## src/rtl/spi_pkg.sv

```systemverilog
// spi_pkg: shared types and constants for the SPI transaction sequencer.
package spi_pkg;
  localparam int SPI_READ_BIT = 7;
  localparam int SPI_MULTI_BIT = 6;
  localparam int SPI_ADDR_W = 6;
  typedef logic [7:0] spi_byte_t;
  typedef enum logic [2:0] {
    S_IDLE,
    S_HDR,
    S_WR_FETCH,
    S_WR_REQ,
    S_RD_REQ,
    S_RD_WAIT,
    S_DRAIN
  } spi_txn_state_t;
endpackage

```

## src/rtl/spi_transaction.sv

```systemverilog
// spi_transaction: sequences one register-access command (header + burst payload) onto the spi byte controller.
module spi_transaction
  import spi_pkg::*;
#(
  parameter int MAX_BYTES = 6,
  parameter int CW = $clog2(MAX_BYTES + 1)
) (
  input  logic                  clk,
  input  logic                  reset,
  input  logic                  cmd_valid,
  output logic                  cmd_ready,
  input  logic                  cmd_read,
  input  logic [SPI_ADDR_W-1:0] cmd_addr,
  input  logic [CW-1:0]         cmd_count,
  input  spi_byte_t             wr_data,
  input  logic                  wr_valid,
  output logic                  wr_ready,
  output spi_byte_t             rd_data,
  output logic                  rd_valid,
  output logic                  rd_last,
  output logic                  busy,
  output logic                  done,
  output logic                  spi_tx_request,
  output spi_byte_t             spi_tx_data,
  output logic                  spi_rx_request,
  input  logic                  spi_ack_request,
  input  logic                  spi_active,
  input  spi_byte_t             spi_rx_data,
  input  logic                  spi_rx_valid
);
  spi_txn_state_t state, next;
  logic rd_q;
  logic [CW-1:0] remaining, cnt_sat;
  spi_byte_t hdr;
  logic last_byte;
  assign cnt_sat = cmd_count > CW'(MAX_BYTES) ? CW'(MAX_BYTES) : cmd_count;
  assign last_byte = remaining == CW'(1);
  always_comb begin
    hdr = '0;
    hdr[SPI_READ_BIT] = cmd_read;
    hdr[SPI_MULTI_BIT] = cmd_count > CW'(1);
    hdr[SPI_ADDR_W-1:0] = cmd_addr;
  end
  always_comb begin
    next = state;
    case (state)
      S_IDLE:     next = cmd_valid ? S_HDR : S_IDLE;
      S_HDR:      if (spi_ack_request) next = remaining == '0 ? S_DRAIN : rd_q ? S_RD_REQ : S_WR_FETCH;
      S_WR_FETCH: if (wr_valid) next = S_WR_REQ;
      S_WR_REQ:   if (spi_ack_request) next = last_byte ? S_DRAIN : S_WR_FETCH;
      S_RD_REQ:   if (spi_ack_request) next = S_RD_WAIT;
      S_RD_WAIT:  if (spi_rx_valid) next = last_byte ? S_DRAIN : S_RD_REQ;
      S_DRAIN:    if (!spi_active && !spi_ack_request) next = S_IDLE;
      default:    next = S_IDLE;
    endcase
  end
  assign cmd_ready = state == S_IDLE;
  assign busy = state != S_IDLE;
  assign wr_ready = state == S_WR_FETCH;
  assign spi_tx_request = state == S_HDR || state == S_WR_REQ;
  assign spi_rx_request = state == S_RD_REQ;
  // done is combinational so busy drops on the edge that ends the done cycle
  assign done = state == S_DRAIN && !spi_active && !spi_ack_request;
  always_ff @(posedge clk) begin
    if (reset) begin
      state <= S_IDLE;
      rd_q <= 1'b0;
      remaining <= '0;
      spi_tx_data <= '0;
      rd_data <= '0;
      rd_valid <= 1'b0;
      rd_last <= 1'b0;
    end else begin
      state <= next;
      rd_valid <= 1'b0;
      rd_last <= 1'b0;
      if (state == S_IDLE && cmd_valid) begin
        rd_q <= cmd_read;
        remaining <= cnt_sat;
        spi_tx_data <= hdr;
      end
      if (state == S_WR_FETCH && wr_valid) spi_tx_data <= wr_data;
      if ((state == S_WR_REQ && spi_ack_request) || (state == S_RD_WAIT && spi_rx_valid))
        remaining <= remaining - CW'(1);
      if (state == S_RD_WAIT && spi_rx_valid) begin
        rd_data <= spi_rx_data;
        rd_valid <= 1'b1;
        rd_last <= last_byte;
      end
    end
  end
endmodule

```

## config.mk

```make
export PLATFORM = asap7
export DESIGN_NAME = spi_transaction
export DESIGN_NICKNAME = d
export VERILOG_FILES = /design/src/rtl/spi_pkg.sv /design/src/rtl/spi_transaction.sv
export SDC_FILE = /design/constraint.sdc
export NUM_CORES = 1
export LEC_CHECK = 0
export BUFFER_PORTS_ARGS = -buffer_cell BUFx2_ASAP7_75t_R
export CAP_MARGIN = 20
export CORE_MARGIN = 2
export CORE_UTILIZATION = 40
export CORNER = WC
export DETAILED_ROUTE_END_ITERATION = 10
export MAX_ROUTING_LAYER = M5
export PLACE_DENSITY = 0.7
export RECOVER_POWER = 50
export SLEW_MARGIN = 10
export SYNTH_ARGS = -nofsm -noshare
export SYNTH_HDL_FRONTEND = slang
export SYNTH_SLANG_ARGS = --single-unit
```

## constraint.sdc

```tcl
# times in ps, capacitances in fF
create_clock -name clk -period 420 [get_ports clk]
set_clock_uncertainty 20 [all_clocks]
set_input_delay 21 -clock clk [delete_from_list [all_inputs] [get_ports clk]]
set_output_delay 21 -clock clk [all_outputs]
set_load 1 [all_outputs]
```

## asap7_excerpts/config.mk

```make
# From asap7/config.mk (excerpt)
# A value set with ?= is a default, which the design's own settings replace.
export DONT_USE_CELLS          = *x1p*_ASAP7* *xp*_ASAP7*
export DONT_USE_CELLS          += SDF* ICG*
export IO_PLACER_H             ?= M4
export IO_PLACER_V             ?= M5
export PLACE_DENSITY ?= 0.60
export MIN_ROUTING_LAYER       ?= M2
export MIN_CLK_ROUTING_LAYER   ?= M4
export MAX_ROUTING_LAYER       ?= M7
```

## asap7_excerpts/tech.lef

```lef
# From asap7/lef/asap7_tech_1x_201209.lef (excerpt)
LAYER M1
  TYPE ROUTING ;
  DIRECTION VERTICAL ;
  PITCH 0.036 ;
  WIDTH 0.018 ;
END M1
LAYER M2
  TYPE ROUTING ;
  DIRECTION HORIZONTAL ;
  WIDTH 0.018 ;
  PITCH 0.045 0.036 ;
END M2
LAYER M3
  TYPE ROUTING ;
  DIRECTION VERTICAL ;
  PITCH 0.036 ;
  WIDTH 0.018 ;
END M3
LAYER M4
  TYPE ROUTING ;
  DIRECTION HORIZONTAL ;
  PITCH 0.048 ;
  WIDTH 0.024 ;
END M4
LAYER M5
  TYPE ROUTING ;
  DIRECTION VERTICAL ;
  PITCH 0.048 ;
  WIDTH 0.024 ;
END M5
LAYER M6
  TYPE ROUTING ;
  DIRECTION HORIZONTAL ;
  PITCH 0.064 ;
  WIDTH 0.032 ;
END M6
LAYER M7
  TYPE ROUTING ;
  DIRECTION VERTICAL ;
  PITCH 0.064 ;
  WIDTH 0.032 ;
  TYPE ROUTING ;
  DIRECTION VERTICAL ;
END M7
# From asap7/lef/asap7sc7p5t_28_R_1x_220121a.lef (excerpt)
SITE asap7sc7p5t
  CLASS CORE ;
  SIZE 0.054 BY 0.270 ;
END asap7sc7p5t
```

## asap7_excerpts/setRC.tcl

```tcl
# From asap7/setRC.tcl (excerpt)
# Resistance in kohm and capacitance in fF, per um of wire. Final timing uses extracted values instead.
set_layer_rc -layer M2 -resistance 4.62311E-02 -capacitance 1.84542E-01
set_layer_rc -layer M3 -resistance 3.63251E-02 -capacitance 1.53955E-01
set_layer_rc -layer M4 -resistance 2.03083E-02 -capacitance 1.89434E-01
set_layer_rc -layer M5 -resistance 1.93005E-02 -capacitance 1.71593E-01
set_layer_rc -layer M6 -resistance 1.18619E-02 -capacitance 1.76146E-01
set_layer_rc -layer M7 -resistance 1.25311E-02 -capacitance 1.47030E-01
set_wire_rc -signal -resistance 3.23151E-02 -capacitance 1.73323E-01
set_wire_rc -clock -resistance 5.13971E-02 -capacitance 1.44549E-01
```

## asap7_excerpts/cells.lib

```liberty
/* An excerpt, not the whole library; the values are those that the flow read. It holds, for a
   selection of cell families, the type with the most total area after synthesis (run 1). It also
   covers part of the worst setup path after synthesis (run 1). Some of that path's arcs have their
   delay table, in full. Where several tables fit an arc's edges, the slowest sets its delay; tables
   that set no delay on this path are left out. Units and nominal conditions, the same in each file,
   are given once. Other cells, attributes and tables are omitted. */
/* asap7/lib/NLDM/asap7sc7p5t_INVBUF_RVT_SS_nldm_220122.lib.gz */
library (asap7sc7p5t_INVBUF_RVT_SS_nldm_211120) {
  delay_model : table_lookup;
  capacitive_load_unit (1,ff);
  leakage_power_unit : "1pW";
  time_unit : "1ps";
  voltage_unit : "1V";
  input_threshold_pct_fall : 50;
  input_threshold_pct_rise : 50;
  nom_temperature : 100;
  nom_voltage : 0.63;
  output_threshold_pct_fall : 50;
  output_threshold_pct_rise : 50;
  slew_lower_threshold_pct_fall : 10;
  slew_lower_threshold_pct_rise : 10;
  slew_upper_threshold_pct_fall : 90;
  slew_upper_threshold_pct_rise : 90;
  operating_conditions (PVT_0P63V_100C) {
    process : 1;
    temperature : 100;
    voltage : 0.63;
  }
  lu_table_template (delay_template_7x7_x1) {
    variable_1 : input_net_transition;
    variable_2 : total_output_net_capacitance;
  }
  cell (BUFx2_ASAP7_75t_R) {
    area : 0.0729;
    pin (Y) {
      direction : output;
      function : "A";
      max_capacitance : 92.16;
      timing () {
        related_pin : "A";
        timing_sense : positive_unate;
        timing_type : combinational;
        cell_fall (delay_template_7x7_x1) {
          index_1 ("5, 10, 20, 40, 80, 160, 320");
          index_2 ("1.44, 2.88, 5.76, 11.52, 23.04, 46.08, 92.16");
          values ( \
            "27.6902, 32.3373, 40.2369, 54.6986, 82.7959, 138.678, 250.223", \
            "29.3422, 33.9744, 41.8852, 56.3616, 84.4575, 140.361, 251.908", \
            "32.9584, 37.607, 45.5072, 60.0092, 88.1342, 144.035, 255.588", \
            "39.9892, 44.6455, 52.5143, 66.8659, 94.9252, 150.788, 262.339", \
            "51.0861, 56.051, 64.2226, 78.8034, 106.827, 162.144, 273.686", \
            "65.5947, 71.0918, 79.6918, 94.6481, 122.853, 178.479, 288.892", \
            "84.2326, 90.3932, 99.7744, 115.247, 143.56, 199.475, 310.949" \
          );
        }
      }
    }
    pin (A) {
      direction : input;
      capacitance : 0.5065;
    }
  }
  cell (BUFx6f_ASAP7_75t_R) {
    area : 0.1458;
    leakage_power () {
      value : 5657.71;
    }
    pin (Y) {
      direction : output;
      function : "A";
      max_capacitance : 184.32;
    }
    pin (A) {
      direction : input;
      capacitance : 1.11924;
    }
  }
  cell (INVx1_ASAP7_75t_R) {
    area : 0.04374;
    leakage_power () {
      value : 707.158;
    }
    pin (Y) {
      direction : output;
      function : "!A";
      max_capacitance : 46.08;
    }
    pin (A) {
      direction : input;
      capacitance : 0.578766;
    }
  }
}
/* asap7/lib/NLDM/asap7sc7p5t_OA_RVT_SS_nldm_211120.lib.gz */
library (asap7sc7p5t_OA_RVT_SS_nldm_211120) {
  lu_table_template (delay_template_7x7_x1) {
    variable_1 : input_net_transition;
    variable_2 : total_output_net_capacitance;
  }
  cell (OA211x2_ASAP7_75t_R) {
    area : 0.11664;
    leakage_power () {
      value : 2244.72;
    }
    pin (Y) {
      direction : output;
      function : "(A1 * B * C) + (A2 * B * C)";
      max_capacitance : 92.16;
      timing () {
        related_pin : "B";
        timing_sense : positive_unate;
        timing_type : combinational;
        when : "(A1 * !A2 * C)";
        cell_rise (delay_template_7x7_x1) {
          index_1 ("5, 10, 20, 40, 80, 160, 320");
          index_2 ("1.44, 2.88, 5.76, 11.52, 23.04, 46.08, 92.16");
          values ( \
            "38.8606, 45.3558, 56.3004, 75.8177, 113.157, 187.057, 334.455", \
            "40.259, 46.7814, 57.7156, 77.2451, 114.58, 188.487, 335.882", \
            "42.9015, 49.4173, 60.3467, 79.8734, 117.222, 191.123, 338.524", \
            "48.0849, 54.5806, 65.5004, 85.0264, 122.377, 196.284, 343.685", \
            "56.939, 63.5229, 74.5486, 94.1304, 131.513, 205.408, 352.821", \
            "69.511, 76.3504, 87.5727, 107.378, 145.106, 218.968, 366.325", \
            "85.0829, 92.5913, 104.281, 124.368, 161.913, 236.003, 383.517" \
          );
        }
      }
    }
    pin (A1) {
      direction : input;
      capacitance : 0.452518;
    }
    pin (A2) {
      direction : input;
      capacitance : 0.481403;
    }
    pin (B) {
      direction : input;
      capacitance : 0.364942;
    }
    pin (C) {
      direction : input;
      capacitance : 0.375156;
    }
  }
}
/* asap7/lib/NLDM/asap7sc7p5t_SEQ_RVT_SS_nldm_220123.lib */
library (asap7sc7p5t_SEQ_RVT_SS_nldm_220123) {
  cell (DFFHQNx1_ASAP7_75t_R) {
    area : 0.2916;
    leakage_power () {
      value : 3148.24;
    }
    pin (QN) {
      direction : output;
      function : "IQN";
      max_capacitance : 46.08;
    }
    pin (CLK) {
      direction : input;
      capacitance : 0.446638;
    }
    pin (D) {
      direction : input;
      capacitance : 0.524726;
    }
    ff (IQN,IQNN) {
      clocked_on : "CLK";
      next_state : "!D";
    }
  }
}
/* asap7/lib/NLDM/asap7sc7p5t_SIMPLE_RVT_SS_nldm_211120.lib.gz */
library (asap7sc7p5t_SIMPLE_RVT_SS_nldm_211120) {
  lu_table_template (delay_template_7x7_x1) {
    variable_1 : input_net_transition;
    variable_2 : total_output_net_capacitance;
  }
  cell (NAND2x1_ASAP7_75t_R) {
    area : 0.08748;
    pin (Y) {
      direction : output;
      function : "(!A) + (!B)";
      max_capacitance : 46.08;
      timing () {
        related_pin : "B";
        timing_sense : negative_unate;
        timing_type : combinational;
        cell_fall (delay_template_7x7_x1) {
          index_1 ("5, 10, 20, 40, 80, 160, 320");
          index_2 ("0.72, 1.44, 2.88, 5.76, 11.52, 23.04, 46.08");
          values ( \
            "9.04854, 12.295, 18.7377, 31.3295, 56.5121, 106.926, 207.685", \
            "10.6959, 13.9157, 20.2713, 32.9274, 58.1465, 108.504, 209.284", \
            "13.6523, 17.3212, 23.6727, 36.3268, 61.5266, 111.892, 212.49", \
            "17.6222, 22.6604, 30.5918, 43.5317, 68.4885, 118.522, 219.377", \
            "22.5577, 29.4689, 40.4363, 56.6554, 82.4762, 132.469, 232.882", \
            "28.3729, 38.0318, 53.0942, 75.6394, 108.877, 159.779, 261.03", \
            "34.65, 47.8183, 68.7592, 99.8869, 144.873, 213.552, 318.866" \
          );
        }
      }
    }
    pin (A) {
      direction : input;
      capacitance : 0.924899;
    }
    pin (B) {
      direction : input;
      capacitance : 0.924444;
    }
  }
  cell (OR3x1_ASAP7_75t_R) {
    area : 0.08748;
    leakage_power () {
      value : 1201.74;
    }
    pin (Y) {
      direction : output;
      function : "(A) + (B) + (C)";
      max_capacitance : 46.08;
    }
    pin (A) {
      direction : input;
      capacitance : 0.549179;
    }
    pin (B) {
      direction : input;
      capacitance : 0.510903;
    }
    pin (C) {
      direction : input;
      capacitance : 0.511424;
    }
  }
}
```

# Cells and area after synthesis (run 1), for the excerpt's cell types
[synth_cells_by_type]
columns = ["cell", "n", "area_um2"]
rows = [
  ["DFFHQNx1", 25, 7.290],
  ["OA211x2", 24, 2.799],
  ["BUFx6f", 12, 1.750],
  ["INVx1", 36, 1.575],
  ["OR3x1", 12, 1.050],
  ["BUFx2", 14, 1.021],
  ["NAND2x1", 10, 0.875],
  ["other types (22)", 57, 6.313],
  ["all cells", 190, 22.672],
]

# Worst setup path after synthesis (run 1), arc by arc
# OpenSTA, ideal clock, no wires.
[synth_launch]
kind = "reg-to-reg"
launch_clock_arrival_ps = 0.0
[synth_arcs]
columns = ["cell", "pins", "edges", "input_slew_ps", "fanout", "load_cap_fF", "arc_delay_ps", "out_arrival_ps"]
rows = [
  ["DFFHQNx1", "CLK->QN", "rise->rise", 0.0, 7, 4.30, 97.6, 97.6],
  ["NAND2x1", "B->Y", "rise->fall", 77.7, 3, 1.98, 33.1, 130.7],
  ["OR3x1", "C->Y", "fall->fall", 38.3, 4, 1.61, 56.2, 187.0],
  ["BUFx2", "A->Y", "fall->fall", 27.8, 10, 4.47, 44.7, 231.7],
  ["OA211x2", "C->Y", "fall->fall", 29.5, 1, 0.58, 60.0, 291.7],
  ["INVx1", "A->Y", "fall->rise", 20.1, 1, 0.36, 12.9, 304.5],
  ["OA211x2", "B->Y", "rise->rise", 12.5, 1, 1.12, 39.5, 344.0],
  ["BUFx6f", "A->Y", "rise->rise", 20.4, 1, 0.52, 23.2, 367.2],
]
[synth_capture]
arrival_ps = 367.2
t_required_ps = 373.2
path_slack_ps = 6.0

==> results of run 1 <==
## layer usage
metal | up-vias | GRT usage, % | wire length [um]
M1 | 793 | - | -
M2 | 959 | 9.88 | 201
M3 | 96 | 8.98 | 235
M4 | 30 | 1.60 | 39
M5 | 0 | 1.98 | 31
M6 | 0 | - | 0
M7 | - | - | 0
## final timing paths
kind / start / cells past startpoint / end / slack (ps)
worst max-delay path: state[2] / 5 / rd_data[2] / 9
worst min-delay path: cmd_count[2] / 3 / remaining[2] / 2
worst max register to register: state[2] / 5 / rd_data[2] / 9
worst min register to register: spi_tx_data[7] / 3 / spi_tx_data[7] / 100
## Yosys cell counts
library cell / n / area (um2)
BUFx4f: 1 / 0.117
AOI22x1: 2 / 0.292
INVx1: 36 / 1.57
NOR2x1: 3 / 0.262
BUFx2: 14 / 1.02
AO21x1: 10 / 0.875
AOI211x1: 3 / 0.525
AND2x2: 6 / 0.525
OR4x2: 1 / 0.117
OA211x2: 24 / 2.80
AND5x1: 2 / 0.233
BUFx3: 2 / 0.175
OR3x1: 12 / 1.05
NAND2x1: 10 / 0.875
OR2x4: 2 / 0.233
NOR3x1: 1 / 0.160
DFFHQNx1: 25 / 7.29
AOI21x1: 1 / 0.117
AND3x1: 9 / 0.787
OA21x2: 3 / 0.306
AND3x4: 1 / 0.204
NAND3x1: 2 / 0.321
NAND2x2: 1 / 0.146
BUFx6f: 12 / 1.75
NAND3x2: 1 / 0.292
OR5x2: 1 / 0.131
OR2x2: 2 / 0.175
AND4x2: 1 / 0.117
AND4x1: 2 / 0.204
## worst min-delay path, delay by kind of cell
family | cells | cell delay, ps
buf+inv | 1 | 26
simple gates | 2 | 81
## power breakdown
part	leakage, uW	internal (uW)	total [uW]	switching [uW]
Clock	0.00707	13.6	30.5	16.8
Combinational	0.301	81.8	149	66.8
Sequential	0.0663	79.1	89.5	10.3
## flip-flops by register name (all words and copies together), names as in the netlist
name,flops
remaining,3
rd_q,1
spi_tx_data,8
rd_data,8
state,3
rd_valid,1
rd_last,1
## stage by stage
step           hold WS [ps]  cells  cell area [um2]  setup WS, ps
2_1_floorplan         -7.68    190             22.7          5.97
3_3_place_gp           31.3    279             25.9          17.5
3_5_place_dp           31.5    279             25.9          12.1
4_1_cts               0.742    327             29.5          2.65
5_1_grt               0.273    331             29.8         0.185
6_report               1.56    331             29.8          9.31
## final cells by class
cell class / count / area [um2]
tap: 54 / 1.57
timing repair buffer: 112 / 8.21
sequential: 25 / 7.29
fill: 288 / 24.5
inverter: 36 / 1.57
clock buffer: 4 / 0.423
multi-input combinational: 100 / 10.7
## cells by family (layout without fill, tap and decap cells)
family                 after synthesis  after routing  synth area share (%)
DFF                                 25             25                  32.2
AOI/OAI and AO/OA                   43             43                  21.7
buffers and inverters               65            152                  20.5
and+or+nand+nor                     57             57                  25.7
## repair_timing
action | 4_1_cts | 5_1_grt
setup buffers | 0 | 4
endpoints found under the setup margin | 0 | 14
hold endpoints to repair | 21 | 0
hold buffers | 44 | 0
==> impl_metrics.ini, run 1 <==
[clock_network]
clk_latency_ps = 74
cts_made_buffers = 3
cts_resized = 0
cts_tree = built
clock-sinks = 25
clock-root-buffer = BUFx2
cts_max_path_buffers = 2
path_clk_slew_ps = 66
htree_num_levels = 1

[place]
routabilityCongestion = 0.550
io_buffers = 56
dpl.hpwl_um = 389

[timing]
slew_headroom_pct = 34.2
slew_viol_final = 0
period_needed_ps = 411
setup_viol = 0
timing.fmax_ghz = 2.43
hold_viol_final = 0
grt_setup_unrepaired = no
max_slew.worst_pin.slew_ps = 211
tns_ps = 0
finalCritPeriodShare_pct = 97.8

[worst_setup_path]
crit_fanout = 6
worstSetupPathType = reg -> reg
cp.required_ps = 454
worstPathCellList = INVx1, AND3x1, BUFx2, AO21x1, OA211x2
start_kind = flop
critPathArrivalTime_ps = 445
end_kind = flop
slowest_delay_ps = 116
crit_family = flip-flops
cp_num_buf_inv = 2
critPathSlowestCell = DFFHQNx1

[global_routing]
grt_max_degree = 24
grt_pass1_vias = 1819
grt-ovfl-total = 0
grt_pass1_wl_um = 802
grt_usage_pct = 6.01

[status]
status = complete, no violations

[floorplanning]
ios = 57
die_area_um2 = 133
num_rows = 27
die_w_um = 11.5
start_util_pct = 41.7
die_h_um = 11.5
core_area_um2 = 54.3

[run]
drv_cap = 0

[power_and_ir_drop]
power_density_mw_per_mm2 = 9010
ir_worst_vdd_mv = 2.18
leakagePower_uw = 0.374
power_uw = 269

[yosys]
ys_seq_elements = 25
yosysUniqueCellTypes = 29
syn_avg_cell_area_um2 = 0.119
syn_area_um2 = 22.7
synth_nets = 223
synth_warnings = 1
synthCells = 190
yosysSeqAreaShare_pct = 32.2

[routing]
vias = 1878
wl_per_cell_um = 1.53
dr.pass1.iters = 2
viasPerCell = 5.67
drt_iter0_markers = 23
ant_nets = 0
drt_drc_violations_left = 0
wl_um = 507

[finish]
final_layout_size_suffix_gt1_share_pct = 57.4
n_antenna_cell = 0
layout_commonest_cell = BUFx2
syn_to_final_growth_pct = 31.5
nNetsFinal = 311
final_util_pct = 54.9
final_cell_mix = BUFx2 (112), INVx1 (36), DFFHQNx1 (25)

[hold_path]
hold_path_class = in -> reg
(Power assumes the default switching activity.)
==> run 2, diff against run 1 <==
- CTS_BUF_LIST: default -> BUFx16f_ASAP7_75t_R
- RECOVER_POWER: 50 -> default
==> run 2 against run 1 <==
Setup slack gained 9.0 ps; first-iteration DRC count grew 8.7%; via count shrank 12%; register-to-register slack gained 9 ps.
==> impl_metrics.ini, run 2 (same netlist as run 1, synthesis figures left out) <==
[status]
status = complete, no violations

[timing]
finalCritPeriodShare_pct = 95.6
max_slew.worst_pin.slew_ps = 206
setup_viol = 0
slew_headroom_pct = 35.6
grt_setup_unrepaired = no
period_needed_ps = 402
tns_ps = 0
setup_slack_ps = 18.3
timing.fmax_ghz = 2.49
slew_viol_final = 0
hold_viol_final = 0

[routing]
vias = 1662
drt_drc_violations_left = 0
drt_iter0_markers = 25
ant_nets = 0
viasPerCell = 5.79
dr.pass1.iters = 3
wl_um = 486
wl_per_cell_um = 1.69

[power_and_ir_drop]
power_density_mw_per_mm2 = 10700
leakagePower_uw = 0.347
ir_worst_vdd_mv = 3.37
power_uw = 290

[global_routing]
grt_pass1_wl_um = 766
grt_max_degree = 24
grt_usage_pct = 5.75
grt-ovfl-total = 0
grt_pass1_vias = 1630

[clock_network]
path_clk_slew_ps = 17
htree_num_levels = 1
cts_tree = built
cts_resized = 0
clk_latency_ps = 51
cts_made_buffers = 3
clock-root-buffer = BUFx16f
cts_max_path_buffers = 2
clock-sinks = 25

[place]
dpl.hpwl_um = 389
io_buffers = 56
routabilityCongestion = 0.550
pre_cts_ws_ps = 12.1

[floorplanning]
start_util_pct = 41.7
die_w_um = 11.5
num_rows = 27
core_area_um2 = 54.3
ios = 57
die_area_um2 = 133
die_h_um = 11.5

[finish]
layout_commonest_cell = BUFx2
fill_cells = 301
syn_to_final_growth_pct = 19.9
n_antenna_cell = 0
nNetsFinal = 267
reg_top3 = rd_data (8), spi_tx_data (8)
final_cell_mix = BUFx2 (66), INVx1 (36), DFFHQNx1 (25)
final_layout_size_suffix_gt1_share_pct = 49.4

[hold_path]
hold_path_class = in -> reg
min_from = wr_data[1]

[worst_setup_path]
worstSetupPathType = reg -> reg
critPathArrivalTime_ps = 413
start_kind = flop
end_kind = flop
crit_fanout = 7
cp-startpoint = state[0]
cp.required_ps = 431
reg2reg_from = state[0]

[run]
drv_cap = 0
run 2: cell types whose count changed in the layout (fill, tap and decap cells not counted):
| cell | previous run | this run |
|---|---|---|
| BUFx16f | 0 | 3 |
| BUFx2 | 112 | 66 |
| BUFx3 | 3 | 2 |
| INVx2 | 0 | 1 |
| BUFx10 | 1 | 0 |
run 2: routing by layer:
metal	global-route usage (%)	part of all wire (%)	wire (um)	vias up
M1	-	-	-	705
M2	9.23	40	195	838
M3	8.31	44	212	83
M4	2.02	8.6	42	36
M5	2.07	7.2	35	0
M6	-	0	0	0
M7	-	0	0	-
run 2: worst paths after layout:
| check | end | slack (ps) | depth (start not counted) |
|---|---|---|---|
| worst max register to register | rd_data[1] | 18 | 5 |
| worst max-delay path | rd_data[1] | 18 | 5 |
| worst min register to register | state[0] | 99 | 1 |
| worst min-delay path | spi_tx_data[1] | 0.5 | 2 |
run 2: critical path, stage by stage, from the launching register on:
cell,delay [ps]
DFFHQNx1,108
INVx1,50
AND3x1,77
BUFx2,55
AO21x1,32
OA211x2,38
run 2: repair_timing:
item / CTS / global route
endpoints found under the setup margin: 0 / 1
hold buffers: 3 / 0
setup buffers: 0 / 1
hold endpoints to repair: 2 / 0
run 2: cell type report:
cell class                      instances  area, um2  area share [%]
Inverter                               36       1.57            5.79
Sequential cell                        25       7.29            26.8
Clock buffer                            3      0.962            3.54
Multi-Input combinational cell        100       10.7            39.5
Tap cell                               54       1.57            5.79
Clock inverter                          1     0.0583           0.214
Timing Repair Buffer                   68       4.99            18.3
run 2: report_power, final:
part           switching (uW)  total (uW)  leakage (uW)  internal [uW]
Clock                    20.3        59.5        0.0219           39.2
Combinational            64.0         140         0.258           75.4
Sequential               11.0        91.2        0.0663           80.1
Total                    95.3         290         0.347            195
run 2: stage by stage:
stage	utilization [%]	std cells	area (um2)	hold slack [ps]
finish	50.1	287	27.2	0.464
global route	50.1	287	27.2	0.560
CTS	49.9	286	27.1	0.199
detailed placement	47.6	279	25.9	31.5
global placement	47.6	279	25.9	31.3
floorplan	-	190	22.7	-7.68
==> run 3, diff against run 2 <==
- CELL_PAD_IN_SITES_DETAIL_PLACEMENT: default -> 1
- CELL_PAD_IN_SITES_GLOBAL_PLACEMENT: default -> 1
- CORE_UTILIZATION: 40 -> 35
- PLACE_DENSITY: 0.7 -> default
- PLACE_DENSITY_LB_ADDON: default -> 0.1
==> run 3 against run 2 <==
Setup slack worse by 4.6 ps; non-clock buffer count up 8; sequential power about the same; routed wire length up 15%; global-route usage up 0.17 points; first-iteration DRC count up 120%; highest routed layer unchanged.
==> impl_metrics.ini, run 3 (same netlist as run 1, synthesis figures left out) <==
[worst_setup_path]
reg2reg_depth = 6
cp-startpoint = state[1]
cp.required_ps = 429
start_kind = flop
rr_endpoint = remaining[2]
reg2reg_from = state[1]
r2r_setup_slack_ps = 14
worstSetupPathType = reg -> reg
critPathArrivalTime_ps = 415
crit_fanout = 7
crit_end = remaining[2]
end_kind = flop

[routing]
wl_per_cell_um = 1.88
topRoutingLayerUsed = M5
drt_iter0_markers = 55
vias = 1762
dr.pass1.iters = 4
routedLengthm2_um = 192
wl_m4_um = 60
drt_drc_violations_left = 0
wl_um = 561
ant_nets = 0
viasPerCell = 5.89
dr_wl_m3_um = 255

[finish]
nNetsFinal = 275
final_cell_mix = BUFx2 (74), INVx1 (36), DFFHQNx1 (25)
final_layout_size_suffix_gt1_share_pct = 51.5
n_antenna_cell = 0
final_cell_area_um2 = 28.2
fill_cells = 453
final_cell_count_no_fill = 299
layout_commonest_cell = BUFx2
reg_top3 = rd_data (8), spi_tx_data (8)
syn_to_final_growth_pct = 24.5

[global_routing]
grt_usage_pct = 5.92
grt-ovfl-total = 0
grt_pass1_wl_um = 863
grt_pass1_vias = 1790
grt_max_degree = 24

[timing]
grt_setup_unrepaired = no
setup_viol = 0
finalCritPeriodShare_pct = 96.7
timing.fmax_ghz = 2.46
slew_headroom_pct = 28.3
max_slew.worst_pin.slew_ps = 230
hold_viol_final = 0
slew_viol_final = 0
period_needed_ps = 406

[power_and_ir_drop]
ir_worst_vdd_mv = 2.67
power_density_mw_per_mm2 = 11000
power_uw = 310
leakagePower_uw = 0.363

[clock_network]
cts_max_path_buffers = 2
cts_made_buffers = 3
htree_num_levels = 1
clock-root-buffer = BUFx16f
path_clk_slew_ps = 18
clock-sinks = 25
clk_latency_ps = 52
cts_tree = built

[place]
io_buffers = 56
routabilityCongestion = 0.586
dpl.hpwl_um = 454
dpl_cell_area_um2 = 26.0
placedCellCount = 283

[status]
status = complete, no violations

[floorplanning]
die_h_um = 12.0
die_area_um2 = 145
core_area_um2 = 62.6
start_util_pct = 36.2
ios = 57
die_w_um = 12.0
num_rows = 29

[run]
drv_cap = 0

[hold_path]
min_from = wr_data[3]
hold_path_class = in -> reg
## run 3: cell count changes in the layout (fill, tap and decap cells not counted)
| cell | previous run | this run |
|---|---|---|
| INVx2 | 1 | 0 |
| BUFx2 | 66 | 74 |
| OR3x2 | 0 | 1 |
| BUFx3 | 2 | 1 |
| BUFx16f | 3 | 4 |
| OR3x1 | 12 | 11 |
| BUFx6f | 0 | 1 |
## run 3: repair_timing
| action | in CTS | in global routing |
|---|---|---|
| setup buffers | 0 | 3 |
| pin swaps | 0 | 1 |
| hold buffers | 3 | 6 |
| endpoints found under the setup margin | 2 | 1 |
| endpoints found under the hold margin | 2 | 6 |
| resized for setup | 1 | 0 |
| cloned | 0 | 0 |
## run 3: final cells by class
type                    count  area [um2]  area share [%]
inverters                  36        1.57            5.58
clock buffers               4        1.28            4.55
flip-flops and latches     25        7.29            25.8
repair buffers             76        5.63            19.9
multi-input cells         100        10.8            38.1
well taps                  58        1.69            5.99
## run 3: worst min path at each step
stage | endpoint | slack, ps | depth (start not counted)
final | spi_tx_data[3] | 0.2 | 2
after global routing | rd_data[6] | -0.5 | 2
after CTS | rd_data[5] | 0.2 | 2
after detailed placement | spi_tx_data[7] | 30 | 2
after global placement | spi_tx_data[7] | 30 | 2
after floorplan | spi_tx_data[7] | -8 | 1
## run 3: stage by stage
step	hold WS (ps)	TNS (ps)	worst slack [ps]	util, %
4_1_cts	0.226	0	7.50	43.9
6_report	0.228	0	13.7	45.1
2_1_floorplan	-7.68	0	5.97	-
5_1_grt	-0.469	0	4.60	45.1
3_5_place_dp	30.0	-22.6	-5.05	41.5
3_3_place_gp	30.4	0	7.69	41.5
## run 3: routing by layer
layer	track usage, %	vias to the layer above
M3	8.52	90
M1	-	720
M6	-	0
M2	8.16	915
M4	2.94	37
M7	-	-
M5	2.83	0
## run 3: power breakdown
group	switching, uW	leakage, uW	internal [uW]
logic	67.4	0.268	79.0
clock network	21.4	0.0283	51.3
registers	10.8	0.0663	80.0
## run 3: worst max-delay path, stage by stage (launching register included)
cell and delay (ps):
DFFHQNx1 98, BUFx2 52, INVx1 25, AND3x1 40
OA21x2 52, OR3x1 34, AND5x1 61
